**src/rtl/uart_tx_fifo_serial.sv**
```systemverilog
// -----------------------------------------------------------------------------
// uart_tx_fifo_serial
//
// Purpose
//   Byte FIFO followed by an 8N1 UART serializer (LSB first). Bytes arrive on
//   a valid-only push interface from an upstream line feeder. That feeder
//   pushes a whole text line on consecutive clocks and never looks at ready
//   per byte. o_tx_ready therefore advertises "a full line fits" rather than
//   "one byte fits".
//
// Parameters
//   FCLK_HZ     system clock frequency in Hz
//   BAUD        serial line rate; DIV = round(FCLK_HZ / BAUD) clocks per bit
//   FIFO_DEPTH  byte entries, power of two, >= READY_ROOM
//   READY_ROOM  free entries required before o_tx_ready is raised
//
// Ports
//   i_clk_20mhz      in   system clock, all logic on the rising edge
//   i_rst_20mhz      in   asynchronous active-high reset
//   i_tx_data        in   [7:0] byte to enqueue, ignored unless i_tx_valid
//   i_tx_valid       in   enqueue strobe, at most one byte per clock
//   o_tx_ready       out  registered; free entries >= READY_ROOM
//   o_uart_tx        out  registered serial line, idle high
//   o_tx_busy        out  registered; FIFO non-empty or a frame in progress
//   o_fifo_overflow  out  sticky; a push was dropped because the FIFO was full
// -----------------------------------------------------------------------------
module uart_tx_fifo_serial #(
   parameter int unsigned FCLK_HZ    = 20_000_000,
   parameter int unsigned BAUD       = 115_200,
   parameter int unsigned FIFO_DEPTH = 64,
   parameter int unsigned READY_ROOM = 34
) (
   input  logic       i_clk_20mhz,
   input  logic       i_rst_20mhz,
   input  logic [7:0] i_tx_data,
   input  logic       i_tx_valid,
   output logic       o_tx_ready,
   output logic       o_uart_tx,
   output logic       o_tx_busy,
   output logic       o_fifo_overflow
);

   // ---------------------------------------------------------------------------
   // Derived constants
   // ---------------------------------------------------------------------------
   localparam int unsigned DIV = (FCLK_HZ + BAUD / 2) / BAUD;   // clocks per bit
   localparam int unsigned AW  = $clog2(FIFO_DEPTH);           // pointer width
   localparam int unsigned CW  = AW + 1;                       // count 0..DEPTH
   localparam int unsigned BW  = $clog2(DIV);                  // holds 0..DIV-1

   localparam logic [BW-1:0] BAUD_LAST = BW'(DIV - 1);
   localparam logic [CW-1:0] DEPTH_C   = CW'(FIFO_DEPTH);
   localparam logic [CW-1:0] ROOM_C    = CW'(READY_ROOM);
   localparam logic [CW-1:0] COUNT_ONE = CW'(1);

   typedef enum logic [1:0] {
      IDLE,
      START,
      DATA,
      STOP
   } state_t;

   // ---------------------------------------------------------------------------
   // Storage and state
   // ---------------------------------------------------------------------------
   logic [7:0]    mem [FIFO_DEPTH];
   logic [AW-1:0] wr_ptr;
   logic [AW-1:0] rd_ptr;
   logic [CW-1:0] count;
   logic [CW-1:0] count_next;

   state_t        state;
   logic [BW-1:0] baud_cnt;
   logic [2:0]    bit_idx;
   logic [7:0]    shift;

   logic          baud_term;
   logic          fifo_full;
   logic          fifo_empty;
   logic          push;
   logic          pop;
   logic          frame_next;
   logic [7:0]    head;

   assign baud_term  = (baud_cnt == BAUD_LAST);
   assign fifo_full  = (count == DEPTH_C);
   assign fifo_empty = (count == '0);
   assign head       = mem[rd_ptr];

   // A push is judged on the registered count only. A pop on the same edge
   // frees a slot too late to rescue a push that arrives while full.
   assign push = i_tx_valid && !fifo_full;

   // The serializer consumes a byte either from IDLE or at the very end of a
   // stop bit. The second case chains frames with no idle gap.
   assign pop = !fifo_empty &&
                ((state == IDLE) || ((state == STOP) && baud_term));

   // A frame is running after this edge if a byte is popped now, or if a
   // frame is running and this is not the final clock of its stop bit.
   assign frame_next = pop ||
                       ((state != IDLE) && !((state == STOP) && baud_term));

   always_comb begin
      // NOTE: assigning a default first keeps every path driven, so no latch is inferred.
      count_next = count;
      case ({push, pop})
         2'b10:   count_next = count + COUNT_ONE;
         2'b01:   count_next = count - COUNT_ONE;
         default: count_next = count;
      endcase
   end

   // ---------------------------------------------------------------------------
   // FIFO bookkeeping and registered status flags
   // ---------------------------------------------------------------------------
   always_ff @(posedge i_clk_20mhz or posedge i_rst_20mhz) begin
      if (i_rst_20mhz) begin
         // NOTE: state uses non-blocking assignments so every flop samples pre-edge values.
         wr_ptr          <= '0;
         rd_ptr          <= '0;
         count           <= '0;
         o_tx_ready      <= 1'b0;
         o_tx_busy       <= 1'b0;
         o_fifo_overflow <= 1'b0;
      end else begin
         if (push) begin
            wr_ptr <= wr_ptr + 1'b1;
         end
         if (pop) begin
            rd_ptr <= rd_ptr + 1'b1;
         end
         count <= count_next;

         // Flags describe the FIFO as it will be after this edge. The
         // subtraction cannot underflow because count_next never exceeds
         // DEPTH.
         o_tx_ready <= ((DEPTH_C - count_next) >= ROOM_C);
         o_tx_busy  <= (count_next != '0) || frame_next;

         if (i_tx_valid && fifo_full) begin
            o_fifo_overflow <= 1'b1;
         end
      end
   end

   // NOTE: the byte array has no reset; its contents are meaningless until written and the pointers guard them.
   always_ff @(posedge i_clk_20mhz) begin
      if (push) begin
         mem[wr_ptr] <= i_tx_data;
      end
   end

   // ---------------------------------------------------------------------------
   // Serializer: IDLE -> START -> DATA x8 -> STOP -> (START | IDLE)
   // Every bit lasts DIV clocks. The line value is set on the edge that enters
   // each bit, so o_uart_tx is a flop output with no decode glitches.
   // ---------------------------------------------------------------------------
   always_ff @(posedge i_clk_20mhz or posedge i_rst_20mhz) begin
      if (i_rst_20mhz) begin
         state     <= IDLE;
         baud_cnt  <= '0;
         bit_idx   <= '0;
         shift     <= '0;
         o_uart_tx <= 1'b1;
      end else begin
         case (state)
            IDLE: begin
               if (pop) begin
                  shift     <= head;
                  o_uart_tx <= 1'b0;
                  baud_cnt  <= '0;
                  state     <= START;
               end
            end

            START: begin
               if (baud_term) begin
                  o_uart_tx <= shift[0];
                  bit_idx   <= '0;
                  baud_cnt  <= '0;
                  state     <= DATA;
               end else begin
                  baud_cnt <= baud_cnt + 1'b1;
               end
            end

            DATA: begin
               if (baud_term) begin
                  baud_cnt <= '0;
                  if (bit_idx == 3'd7) begin
                     o_uart_tx <= 1'b1;
                     state     <= STOP;
                  end else begin
                     // Shift right so the next bit to send always sits at
                     // shift[1] while the current one is on the line.
                     shift     <= {1'b0, shift[7:1]};
                     o_uart_tx <= shift[1];
                     bit_idx   <= bit_idx + 3'd1;
                  end
               end else begin
                  baud_cnt <= baud_cnt + 1'b1;
               end
            end

            STOP: begin
               if (baud_term) begin
                  baud_cnt <= '0;
                  if (pop) begin
                     shift     <= head;
                     o_uart_tx <= 1'b0;
                     state     <= START;
                  end else begin
                     state <= IDLE;
                  end
               end else begin
                  baud_cnt <= baud_cnt + 1'b1;
               end
            end

            default: begin
               state     <= IDLE;
               baud_cnt  <= '0;
               o_uart_tx <= 1'b1;
            end
         endcase
      end
   end

endmodule

```
**config.mk**
```make
export PLATFORM = ihp-sg13g2
export DESIGN_NAME = uart_tx_fifo_serial
export DESIGN_NICKNAME = d
export VERILOG_FILES = /design/src/rtl/uart_tx_fifo_serial.sv
export SDC_FILE = /design/constraint.sdc
export NUM_CORES = 1
export LEC_CHECK = 0
export ABC_AREA = 1
export BUFFER_PORTS_ARGS = -buffer_cell sg13g2_buf_2
export CAP_MARGIN = 10
export CELL_PAD_IN_SITES_DETAIL_PLACEMENT = 2
export CELL_PAD_IN_SITES_GLOBAL_PLACEMENT = 2
export CORE_ASPECT_RATIO = 1.4
export CORE_MARGIN = 17
export CORE_UTILIZATION = 46
export CTS_BUF_LIST = sg13g2_buf_8
export DETAILED_ROUTE_END_ITERATION = 12
export GPL_TIMING_DRIVEN = 0
export HOLD_SLACK_MARGIN = 0.08
export PLACE_DENSITY_LB_ADDON = 0.05
export SLEW_MARGIN = 30
export SYNTH_ARGS = -nofsm -noshare
export SYNTH_HDL_FRONTEND = slang
export SYNTH_SLANG_ARGS = --single-unit
```
**constraint.sdc**
```tcl
create_clock -name i_clk_20mhz -period 2.94 [get_ports i_clk_20mhz]
set_input_delay 0.147 -clock i_clk_20mhz [delete_from_list [all_inputs] [get_ports i_clk_20mhz]]
set_output_delay 0.147 -clock i_clk_20mhz [all_outputs]
set_load 0.01 [all_outputs]
```
[Word level (Yosys, flattened, before mapping)]
Memories as Yosys holds them, arrays and structs flattened.
Index checks and enable logic that the tools add are counted.
Cells by class
  magnitude comparators: 1
  eq/ne operators: 14
  reduce and logical (&&, ||, !) cells: 22
  muxes and demuxes: 28
  $add $sub $neg: 7
Operator list (number)
  $mux 8: 6
  $pmux 8 s3: 1
  $pmux 8 s2: 1
  $pmux 7 s2: 1
  $add 6x1->6 const B: 2
  $ne 2x2->1 const B: 6
  $mux 2: 5
  $mux 3: 3
  $add 8x1->8 const B: 1
  $eq 8x8->1 const B: 1
  $mux 1: 8
  $pmux 2 s4: 1
  $reduce_and 4->1: 2
  $add 7x1->7 const B: 1
  $eq 7x7->1 const B: 1
  $ge 7x6->1 const B: 1
  $logic_not 7->1: 1
  $reduce_bool 7->1: 1
  $sub 7x1->7 const B: 1
  $sub 7x7->7 const A: 1
  $eq 2x2->1 const B: 3
  $pmux 3 s2: 1
  $logic_and 1x1->1: 5
  $reduce_and 5->1: 1
  other kinds (11): 17
Word-level totals
  flip-flop bits (word level): 44
  word-level logic and storage cells: 84
  input bits: 11
  memory bits (writable): 512
  memories: 1
  output and inout bits: 4
Memories
  mem: depth 64, width 8, rd ports 1, clocked after memory_dff 0, wr ports 1, RTL line 66  | logic [7:0] mem [FIFO_DEPTH];

[Longest topological paths before layout]
Gate-level depths: netlist of run 1.
  word-level depth: 8
  mapped depth: 22
  depth with buffers taken out: 20

[Worst setup path after synthesis of run 1]
No wires, ideal clock.
  path type: register to register
  from: register state[1]
  to: register o_tx_ready
  clock period less this slack: 1.713 ns
  buffers on the path: 3
  library setup time: 0.119 ns
  stages on the path, launching flop included: 20
  path slack: 1.227 ns
  arrival time: 1.595 ns
  data required time: 2.821 ns
  cells stage by stage: dfrbpq_1 > buf_8 > inv_4 > nor2_2 > buf_8 > nor2_2 > nor2b_2 > nand2_2 > buf_8 > nor2_2 > nor2_2 > nand2b_2 > nor2_2 > nand2_2 > nor3_2 > nand2_1 > o21ai_1 > xnor2_1 > nand3_1 > nand2_2
On the way
  longest elaborated chain between the ends: 8
  elaborated cells between the ends (all ways): 10
  classes of those cells: add/sub (1); order compare (1); eq/ne (3); mux (1); reduce/logical (4)
Ends and longest elaborated chain
  start: declaration: RTL line 72  | state_t state;
  start signal: assignment: RTL line 161  | state <= IDLE;
  start signal: assignment: RTL line 173  | state <= START;
  start signal: assignment: RTL line 182  | state <= DATA;
  $eq 2x2->1: RTL line 97  | ((state == IDLE) || ((state == STOP) && baud_term));
  $logic_and 1x1->1: RTL line 97
  $logic_or 1x1->1 *: RTL line 97
  $logic_and 1x1->1 *: RTL line 96  | assign pop = !fifo_empty &&
  $eq 2x1->1 or $eq 2x2->1 (tied branches): RTL line 107  | case ({push, pop})
  $pmux 7 s2 *: RTL line 107
  $sub 7x7->7 *: RTL line 138  | o_tx_ready <= ((DEPTH_C - count_next) >= ROOM_C);
  $ge 7x6->1 *: RTL line 138
  end signal: assignment: RTL line 138
  end: declaration: RTL line 37  | output logic o_tx_ready,
Mark *: on every way between the ends. The rest lies on a longest branch, timed or not.
A chain may end at the register's enable or synchronous reset.

[Worst setup path after layout of run 1]
  from: register rd_ptr[0]
  to: register shift[7]
On the way
  longest elaborated chain between the ends: 4
Ends and longest elaborated chain
  start: declaration: RTL line 68  | logic [AW-1:0] rd_ptr;
  start signal: assignment: RTL line 131  | rd_ptr <= rd_ptr + 1'b1;
  $mem_v2 64x8 *
  $mux 8 *: RTL line 169, 209
  $mux 8: RTL line 207  | if (baud_term) begin
  $pmux 8 s3 *: RTL line 167  | case (state)
  end signal: assignment: RTL line 197  | shift <= {1'b0, shift[7:1]};
  end: declaration: RTL line 75  | logic [7:0] shift;
Mark *: on every way between the ends. The rest lies on a longest branch, timed or not. The select of a mux whose other input is x is not followed.

==> results of run 1 <==
worst max-delay path, stage by stage (launching register included):
cell	delay, ps
sg13g2_dfrbpq_1	170
sg13g2_buf_1	120
sg13g2_nor2_1	120
sg13g2_buf_1	150
sg13g2_buf_1	210
sg13g2_buf_1	210
sg13g2_buf_1	330
sg13g2_buf_1	210
sg13g2_buf_1	370
sg13g2_a21oi_1	160
sg13g2_nand3_1	150
sg13g2_nand3_1	130
sg13g2_nand3_1	130
sg13g2_nand3_1	120
sg13g2_a21oi_1	130
sg13g2_a21o_1	90
Yosys cell counts, types with 7 or more instances:
| cell type | instances |
|---|---|
| sg13g2_o21ai_1 | 535 |
| sg13g2_nand2_1 | 703 |
| sg13g2_xnor2_1 | 14 |
| sg13g2_a21oi_1 | 107 |
| sg13g2_nand2b_1 | 250 |
| sg13g2_nor2_1 | 37 |
| sg13g2_buf_1 | 306 |
| sg13g2_dfrbpq_1 | 556 |
| sg13g2_a21o_1 | 7 |
| sg13g2_nor3_1 | 20 |
| sg13g2_nand3_1 | 349 |
| sg13g2_and2_1 | 11 |
| sg13g2_nor2_2 | 7 |
| sg13g2_a22oi_1 | 60 |
| sg13g2_inv_1 | 55 |
sequential cells by signal, indices dropped and copies added, names as in the netlist:
name             flops
mem                512
baud_cnt             8
shift                8
count                7
rd_ptr               6
wr_ptr               6
bit_idx              3
state                2
o_fifo_overflow      1
o_tx_busy            1
o_tx_ready           1
o_uart_tx            1
cells by family (layout without fill, tap and decap cells):
| family | Yosys count | count (layout) | share of synthesized area (%) |
|---|---|---|---|
| buf+inv | 377 | 716 | 5.69 |
| mux | 3 | 3 | 0.113 |
| simple gates | 1395 | 1395 | 23.6 |
| flops | 556 | 556 | 56.4 |
| compound gates | 714 | 714 | 13.8 |
| xor+xnor | 14 | 14 | 0.421 |
| other cells | 1 | 512 | 0.0150 |
power by group through the flow:
stage	clock [mW]	combinational, mW	sequential [mW]
final	4.53	3.60	14.4
after global routing	4.72	3.91	14.6
after CTS	4.45	3.48	14.4
after detailed placement	0	3.43	14.5
after global placement	0	3.13	14.4
after floorplan	0	2.34	14.1
layer usage:
| metal | share of wire [%] | track usage (%) | up-vias |
|---|---|---|---|
| Metal1 | - | - | 11847 |
| Metal2 | 47 | 45.4 | 13157 |
| Metal3 | 40 | 27.2 | 1627 |
| Metal4 | 12 | 4.70 | 132 |
| Metal5 | 1.0 | 0.335 | - |
repair_timing:
action	CTS	global route
hold buffers	2	0
resized for setup	5	8
setup endpoints to repair	3	5
endpoints found under the hold margin	4	0
how the worst max path moves through the flow:
stage	start	end	slack, ps	cells after the start
floorplan	state[1]	o_tx_ready	1230	19
global route	rd_ptr[0]	shift[7]	10	15
global placement	rd_ptr[0]	shift[7]	320	13
finish	rd_ptr[0]	shift[7]	20	15
CTS	rd_ptr[2]	shift[2]	10	14
detailed placement	rd_ptr[0]	shift[7]	-230	15
area by class of cell:
class                           instances  area [sq um]  area share (%)
Sequential cell                       556         27200            48.6
Timing Repair Buffer                  241          1820            3.24
Clock inverter                          1          10.9          0.0194
Multi-Input combinational cell       2126         18300            32.6
Tie cell                              512          3720            6.63
Inverter                               61           347           0.618
Clock buffer                           97          2290            4.08
Buffer                                316          2400            4.28
through the flow:
stage | power, mW | instance area (sq um) | TNS (ps) | setup slack [ps]
detailed placement | 17.9 | 53700 | -377 | -228
finish | 22.6 | 56100 | 0 | 18.9
CTS | 22.3 | 56100 | 0 | 9.80
global placement | 17.5 | 52100 | 0 | 318
floorplan | 16.5 | 52000 | 0 | 1230
global route | 23.2 | 56100 | 0 | 10.0
==> impl_metrics.toml, run 1 <==
[status]
run_status = "complete, but fails checks"
violations = "fanout limit"

[hold_path]
hold_start = "i_tx_data[5]"
hold-path-cell-count = 5
timing.hold.worst_endpoint = "mem[55][5]"
worst_hold_path_type = "input pin to flop"

[drt]
drt_pass1_iterations = 5
detailedRoute.firstIterationViolations = 3124
metal4_length_microns = 23200
metal2Wirelength_microns = 88400
wire_length_reported_by_the_detailed_router_microns = 189000
vias_per_cell = 6.84
final_antenna_net_count = 0
wl_metal3_microns = 75300
drt_wl_cell_microns = 48.3
via_count = 26763
remaining_drc_errors = 0

[power]
power_report.internal_total_mw = 17.4
portion_of_total_power_attributed_to_sequential_cells_pct = 64.0
power_density_nw_per_um2 = 402
p_sw_share_pct = 23.0
share_clk_of_total_power_pct = 20.1
max-vdd-ir-drop_uv = 11500
leakage_dissipation_nw = 3090
logic_pwr_share_pct = 15.9
switchingPower_mw = 5.20

[placed_design]
dpl.hpwl_microns = 145000
buffer_ports.inserted = 14
routabilityCongestion = 0.533
placed_cells = 3810

[synthesis]
synth.yosys.warnings = 1
most_used_dff_post_synth = "sg13g2_dfrbpq_1"
post-synth-top-area-cell = "sg13g2_dfrbpq_1"
synth.top_cells.by_area = "sg13g2_dfrbpq_1 56%, sg13g2_nand2_1 11%, sg13g2_o21ai_1 10%, sg13g2_nand3_1 6.6%, sg13g2_nand2b_1 4.7%"
part_of_the_yosys_area_used_for_sequential_elements_pct = 56.4
netlist_area_sq_um = 48300
yosys.area.top_type_share_pct = 56.4
ys_seq_elements = 556
synth_cell_types = 32
synthCells = 3060
post_synth.cell_area_avg_sq_um = 15.8

[global_routing]
wire_length_of_the_first_global_routing_pass_microns = 254000
grt_start_max_net_pins = 17
global_route_congestion_overflow_total = 0
antenna_found_initial = 2
vias_in_the_first_global_route = 25922
grt.total_usage_pct = 18.9

[floorplanning]
core_region_area_sq_um = 103000
floorplan.tapcells = 0
floorplan.initialDensity_pct = 46.7
design.die.area_sq_um = 128000
rows = 100
die_width_microns = 308
die_height_microns = 417
ios = 15

[sta]
max_fanout_violation_count = 1
relSlewSlack_pct = 65.9
whs_ps = 269
report.final.slew_viol_count = 0
grt_setup_unrepaired = "false"
setup-violations-final = 0
timing_limited_maximum_frequency_mhz = 342
tightest_slew_ps = 855
skew_ps = 16.9
period_needed_ps = 2920
count_of_final_hold_check_violations = 0
final_min_period_over_clock_period_pct = 99.4

[clock_network]
cts_setup_buffers = 0
tritoncts_num_sinks = 556
cts.reportedPaths.clkPinSlew_ps = 40
cts-root-buf = "sg13g2_buf_8"
tritoncts.num_buffers = 87
clock_tree.buffer_depth = 3
clock_latency_ps = 380
cts_tree = "done"
cts_htree_levels = 4

[critical_path]
critical_path.max_fanout = 8
reg2reg_depth = 15
reg2reg_from = "rd_ptr[0]"
critical_path_required_ps = 3200
criticalPathCategory = "flop to flop"
critical_path.startpoint_type = "flop"
reg2reg_setup_slack_ps = 20
critical_path.endpoint_type = "flop"
cp.arrival_ps = 3180
r2r_end = "shift[7]"

[finish]
layout.cells.most_common_list = "703 x sg13g2_nand2_1, 556 x sg13g2_dfrbpq_1, 535 x sg13g2_o21ai_1"
n_antenna_cell = 0
final-instance-count-excl-fill = 3910
layout.core_utilization_pct = 54.3
design.final.nets = 3912
layout_commonest_cell = "sg13g2_nand2_1"
fraction_of_final_layout_cells_with_drive_strength_greater_than_1_pct = 4.02
n_fill_cell = 6632
layout-area-overhead-vs-synth_pct = 16.2

[run]
cap_viol_max_count = 0
No activity file was read; power rests on OpenSTA's default activity.
==> run 2, diff against run 1 <==
==> constraint.sdc (replaced) <==
create_clock -name i_clk_20mhz -period 2.94 [get_ports i_clk_20mhz]
set_input_delay 0.294 -clock i_clk_20mhz [delete_from_list [all_inputs] [get_ports i_clk_20mhz]]
set_output_delay 0.294 -clock i_clk_20mhz [all_outputs]
set_load 0.01 [all_outputs]
==> run 2 against run 1 <==
Effect of this change: register-to-register slack got worse by 20 ps; wire length barely moved; utilization barely moved; the run ends with fanout limit, setup timing unresolved; critical path depth did not move; cell area barely moved.
==> impl_metrics.toml, run 2 (synthesis gave the netlist of run 1 again) <==
[critical_path]
critical_path.startpoint_type = "flop"
critical_path.endpoint_type = "flop"
slowest_delay_ps = 370
crit_buf_inv = 7
critical_path.max_fanout = 8
timing.critical_path.max_delay_family = "buffers and inverters"
cpMostUsedCell = "sg13g2_buf_1"
criticalPathCategory = "flop to flop"
series_of_cell_instances_along_the_critical_path = "buf_1 -> nor2_1 -> buf_1 -> buf_1 -> buf_1 -> buf_1 -> buf_1 -> buf_1 -> a21oi_1 -> nand3_1 -> nand3_1 -> nand3_1 -> nand3_1 -> a21oi_1 -> a21o_1"
crit_slowest_cell = "sg13g2_buf_1"
cp.arrival_ps = 3210
critical_path_required_ps = 3200

[floorplanning]
design.die.area_sq_um = 128000
rows = 100
die_width_microns = 308
core_region_area_sq_um = 103000
floorplan.initialDensity_pct = 46.7
floorplan.tapcells = 0
ios = 15
die_height_microns = 417

[clock_network]
tritoncts.num_buffers = 87
cts.reportedPaths.clkPinSlew_ps = 40
tritoncts_num_sinks = 556
cts_htree_levels = 4
cts-root-buf = "sg13g2_buf_8"
cts_setup_buffers = 0
cts_tree = "done"
clock_latency_ps = 380
clock_tree.buffer_depth = 3

[drt]
vias_per_cell = 6.85
via_count = 26790
wire_length_reported_by_the_detailed_router_microns = 189000
detailedRoute.firstIterationViolations = 3007
drt_wl_cell_microns = 48.3
remaining_drc_errors = 0
final_antenna_net_count = 0
drt_pass1_iterations = 6

[placed_design]
buffer_ports.inserted = 14
routabilityCongestion = 0.533
dpl.hpwl_microns = 145000

[finish]
layout-area-overhead-vs-synth_pct = 16.2
n_antenna_cell = 0
layout_commonest_cell = "sg13g2_nand2_1"
design.final.nets = 3911
largest-register = "mem"
largest_reg_flops = 512
layout.cells.most_common_list = "703 x sg13g2_nand2_1, 556 x sg13g2_dfrbpq_1, 535 x sg13g2_o21ai_1"
reg.largest.list = "mem (512), baud_cnt (8), shift (8)"
fraction_of_final_layout_cells_with_drive_strength_greater_than_1_pct = 4.02

[status]
run_status = "complete, but fails checks"
violations = "fanout limit, setup timing"

[sta]
timing_limited_maximum_frequency_mhz = 340
tightest_slew_ps = 863
period_needed_ps = 2950
setup-violations-final = 1
setup_ws_ps = -5.39
relSlewSlack_pct = 65.6
timing.setup.tns_ps = -5.39
count_of_final_hold_check_violations = 0
grt_setup_unrepaired = "false"
max_fanout_violation_count = 1
report.final.slew_viol_count = 0
whs_ps = 224
final_min_period_over_clock_period_pct = 100
skew_ps = 17.0

[global_routing]
grt_start_max_net_pins = 17
grt.total_usage_pct = 18.9
vias_in_the_first_global_route = 25910
global_route_congestion_overflow_total = 0
wire_length_of_the_first_global_routing_pass_microns = 254000
antenna_found_initial = 2

[run]
cap_viol_max_count = 0

[hold_path]
worst_hold_path_type = "input pin to flop"

[power]
leakage_dissipation_nw = 3090
max-vdd-ir-drop_uv = 11400
power_density_nw_per_um2 = 402
==> run 2: power breakdown <==
group	total, mW	switching (mW)	internal, mW
combinational	3.60	2.21	1.39
clock	4.53	2.09	2.43
sequential	14.4	0.897	13.5
total	22.6	5.20	17.4
==> run 2: final timing paths <==
path,from,endpoint,slack (ps),cells after the start
min,i_tx_data[7],mem[0][7],220,4
min in group asynchronous,i_rst_20mhz,count[6],470,4
max in group asynchronous,i_rst_20mhz,rd_ptr[3],1660,7
max,rd_ptr[0],shift[7],-5,15
min reg2reg,o_fifo_overflow,o_fifo_overflow,280,1
max reg2reg,rd_ptr[0],shift[7],-5,15
==> run 2: layout make-up <==
| type | instances | area (sq um) |
|---|---|---|
| Fill cell | 6634 | 47200 |
| Sequential cell | 556 | 27200 |
| Multi-Input combinational cell | 2126 | 18300 |
| Tie cell | 512 | 3720 |
| Buffer | 316 | 2400 |
| Clock buffer | 97 | 2290 |
| Timing Repair Buffer | 240 | 1800 |
| Inverter | 61 | 347 |
| Clock inverter | 1 | 10.9 |
==> run 2: routing by layer <==
layer   routed length [microns]  vias up  track usage (%)  share of wire [%]
Metal1                        -    11861                -                  -
Metal2                    88300    13195             45.4                 47
Metal3                    75800     1613             27.2                 40
Metal4                    23000      121             4.70                 12
Metal5                     1660        -            0.335               0.88
==> run 2: worst reg2reg max path, stage by stage, from the launching register on <==
cell and delay (ps):
sg13g2_dfrbpq_1 170, sg13g2_buf_1 120, sg13g2_nor2_1 120, sg13g2_buf_1 150, sg13g2_buf_1 210, sg13g2_buf_1 210
sg13g2_buf_1 340, sg13g2_buf_1 210, sg13g2_buf_1 370, sg13g2_a21oi_1 170, sg13g2_nand3_1 150, sg13g2_nand3_1 150
sg13g2_nand3_1 140, sg13g2_nand3_1 130, sg13g2_a21oi_1 130, sg13g2_a21o_1 100
==> run 2: stage by stage <==
step	total power [mW]	std cells	worst slack (ps)	area (sq um)	utilization (%)
floorplan	16.5	3571	1230	52000	-
global placement	17.5	3585	318	52100	50.5
detailed placement	17.9	3810	-228	53700	52.0
CTS	22.3	3908	9.80	56000	54.3
global route	23.2	3909	10.0	56100	54.3
finish	22.6	3909	-5.39	56100	54.3
==> run 2: timing repair <==
item,CTS,global route
endpoints found under the setup margin,3,5
pin swaps,0,0
gates cloned,0,0
resized for setup,5,8
hold buffers,0,1
hold endpoints to repair,0,1
==> run 3, diff against run 2 <==
--- a/config.mk
+++ b/config.mk
@@ -8,11 +8,9 @@
 export ABC_AREA = 1
 export BUFFER_PORTS_ARGS = -buffer_cell sg13g2_buf_2
 export CAP_MARGIN = 10
-export CELL_PAD_IN_SITES_DETAIL_PLACEMENT = 2
-export CELL_PAD_IN_SITES_GLOBAL_PLACEMENT = 2
 export CORE_ASPECT_RATIO = 1.4
 export CORE_MARGIN = 17
-export CORE_UTILIZATION = 46
+export CORE_UTILIZATION = 60
 export CTS_BUF_LIST = sg13g2_buf_8
 export DETAILED_ROUTE_END_ITERATION = 12
 export GPL_TIMING_DRIVEN = 0
==> run 3 against run 2 <==
Effect of this change: the flow finishes with violations (fanout limit); register-to-register slack improved by 96 ps; setup slack better by 96 ps; sequential power hardly changed; via count fell by 0.41%; utilization is 16 points higher; combinational power decreased by 5%; first-iteration DRC count up 5.4%; non-clock buffer count is 3 lower; sequential share of layout area is essentially flat; final cell count barely moved.
==> impl_metrics.toml, run 3 (synthesis gave the netlist of run 1 again) <==
[status]
run_status = "complete, but fails checks"
violations = "fanout limit"

[clock_network]
tritoncts_num_sinks = 556
cts_hold_repair.buffers = 0
cts_htree_levels = 4
cts-root-buf = "sg13g2_buf_8"
cts.reportedPaths.clkPinSlew_ps = 30
tritoncts.num_buffers = 87
clock_latency_ps = 380
cts_tree = "done"
clock_tree.buffer_depth = 3

[sta]
setup_ws_ps = 90.6
timing.setup.tns_ps = 0
relSlewSlack_pct = 70.8
grt_setup_unrepaired = "false"
tightest_slew_ps = 731
final_min_period_over_clock_period_pct = 96.9
count_of_final_hold_check_violations = 0
setup-violations-final = 0
period_needed_ps = 2850
max_fanout_violation_count = 1
skew_ps = 20.6
report.final.slew_viol_count = 0
timing_limited_maximum_frequency_mhz = 351

[placed_design]
dp_worst_setup_slack_ps = -36.3
buffer_ports.inserted = 14
routabilityCongestion = 0.632
dpl.hpwl_microns = 127000

[power]
p_total_mw = 22.3
power_density_nw_per_um2 = 397
leakage_dissipation_nw = 1720
max-vdd-ir-drop_uv = 9260

[critical_path]
critical_path.startpoint_type = "flop"
criticalPathCategory = "flop to flop"
series_of_cell_instances_along_the_critical_path = "buf_1 -> inv_1 -> buf_1 -> buf_1 -> buf_1 -> buf_1 -> buf_2 -> nand2b_1 -> nand3_1 -> nand3_1 -> nand3_1 -> nand3_1 -> nand3_1 -> a21oi_1 -> a21o_1"
critical_path.endpoint_type = "flop"
critical_path.max_fanout = 8
critical_path_required_ps = 3190
crit_slowest_cell = "sg13g2_buf_1"
slowest_delay_ps = 440
cp.arrival_ps = 3100

[drt]
detailedRoute.firstIterationViolations = 3170
final_antenna_net_count = 0
remaining_drc_errors = 0
via_count = 26680
drt_wl_cell_microns = 41.9
wire_length_reported_by_the_detailed_router_microns = 164000
vias_per_cell = 6.83
drt_pass1_iterations = 7

[hold_path]
worst_hold_path_type = "input pin to flop"

[finish]
design.final.nets = 3908
fraction_of_final_layout_cells_with_drive_strength_greater_than_1_pct = 4.05
largest_reg_flops = 512
layout.cells.most_common_list = "703 x sg13g2_nand2_1, 556 x sg13g2_dfrbpq_1, 535 x sg13g2_o21ai_1"
reg.largest.list = "mem (512), baud_cnt (8), shift (8)"
n_antenna_cell = 0
layout.core_utilization_pct = 70.5
layout_commonest_cell = "sg13g2_nand2_1"
layout-area-overhead-vs-synth_pct = 16.1
largest-register = "mem"

[global_routing]
grt.total_usage_pct = 20.7
wire_length_of_the_first_global_routing_pass_microns = 221000
grt_start_max_net_pins = 17
global_route_congestion_overflow_total = 0
vias_in_the_first_global_route = 24347
antenna_found_initial = 1

[floorplanning]
ios = 15
design.die.area_sq_um = 101000
core_region_area_sq_um = 79500
floorplan.tapcells = 0
rows = 88
floorplan.initialDensity_pct = 60.7
die_height_microns = 370
die_width_microns = 274

[run]
cap_viol_max_count = 0
==> run 3: changes by cell type in the layout (fill, tap and decap cells not counted) <==
| cell | delta |
|---|---|
| sg13g2_buf_2 | +2 |
| sg13g2_buf_4 | -1 |
| sg13g2_dlygate4sd3_1 | -1 |
| sg13g2_buf_1 | -3 |
==> run 3: path summary, 6_finish.rpt <==
path | endpoint | cells after the start | slack [ps] | startpoint
max | shift[7] | 15 | 90 | rd_ptr[0]
min | o_fifo_overflow | 2 | 140 | i_tx_valid
max reg2reg | shift[7] | 15 | 90 | rd_ptr[0]
min reg2reg | o_fifo_overflow | 1 | 280 | o_fifo_overflow
max in group asynchronous | baud_cnt[6] | 6 | 1660 | i_rst_20mhz
min in group asynchronous | rd_ptr[1] | 3 | 430 | i_rst_20mhz
==> run 3: area by class of cell <==
type                            instances  area, sq um
Clock inverter                          1         10.9
Timing Repair Buffer                  237         1770
Tie cell                              512         3720
Multi-Input combinational cell       2126        18300
Buffer                                316         2400
Clock buffer                           97         2290
Sequential cell                       556        27200
Inverter                               61          347
Fill cell                            3881        23500
==> run 3: per-layer routing <==
metal	GRT usage (%)	wire, microns	part of all wire (%)
Metal5	0.577	2160	1.3
Metal4	11.7	35500	22
Metal3	28.1	62300	38
Metal2	45.5	63800	39
==> run 3: metrics by stage <==
step | hold slack (ps) | cell area, sq um | instances
floorplan | 266 | 52000 | 3571
global placement | 273 | 52100 | 3585
detailed placement | 275 | 53700 | 3808
CTS | 102 | 56000 | 3906
global route | 91.1 | 56000 | 3906
finish | 136 | 56000 | 3906
==> run 3: where the power goes <==
part	total [mW]	internal [mW]	switching (mW)
logic	3.43	1.39	2.04
registers	14.4	13.5	0.837
clock network	4.45	2.43	2.02
==> run 3: critical path, delay by kind of cell (launching register included) <==
family,cells,cell delay [ps]
buffers and inverters,7,1650
AOI/OAI and AO/OA,2,180
and+or+nand+nor,6,720
DFF,1,170
==> run 3: repair_timing <==
item	CTS	global route
pin swaps	0	0
resized for setup	3	10
setup endpoints to repair	2	4
setup buffers	0	0
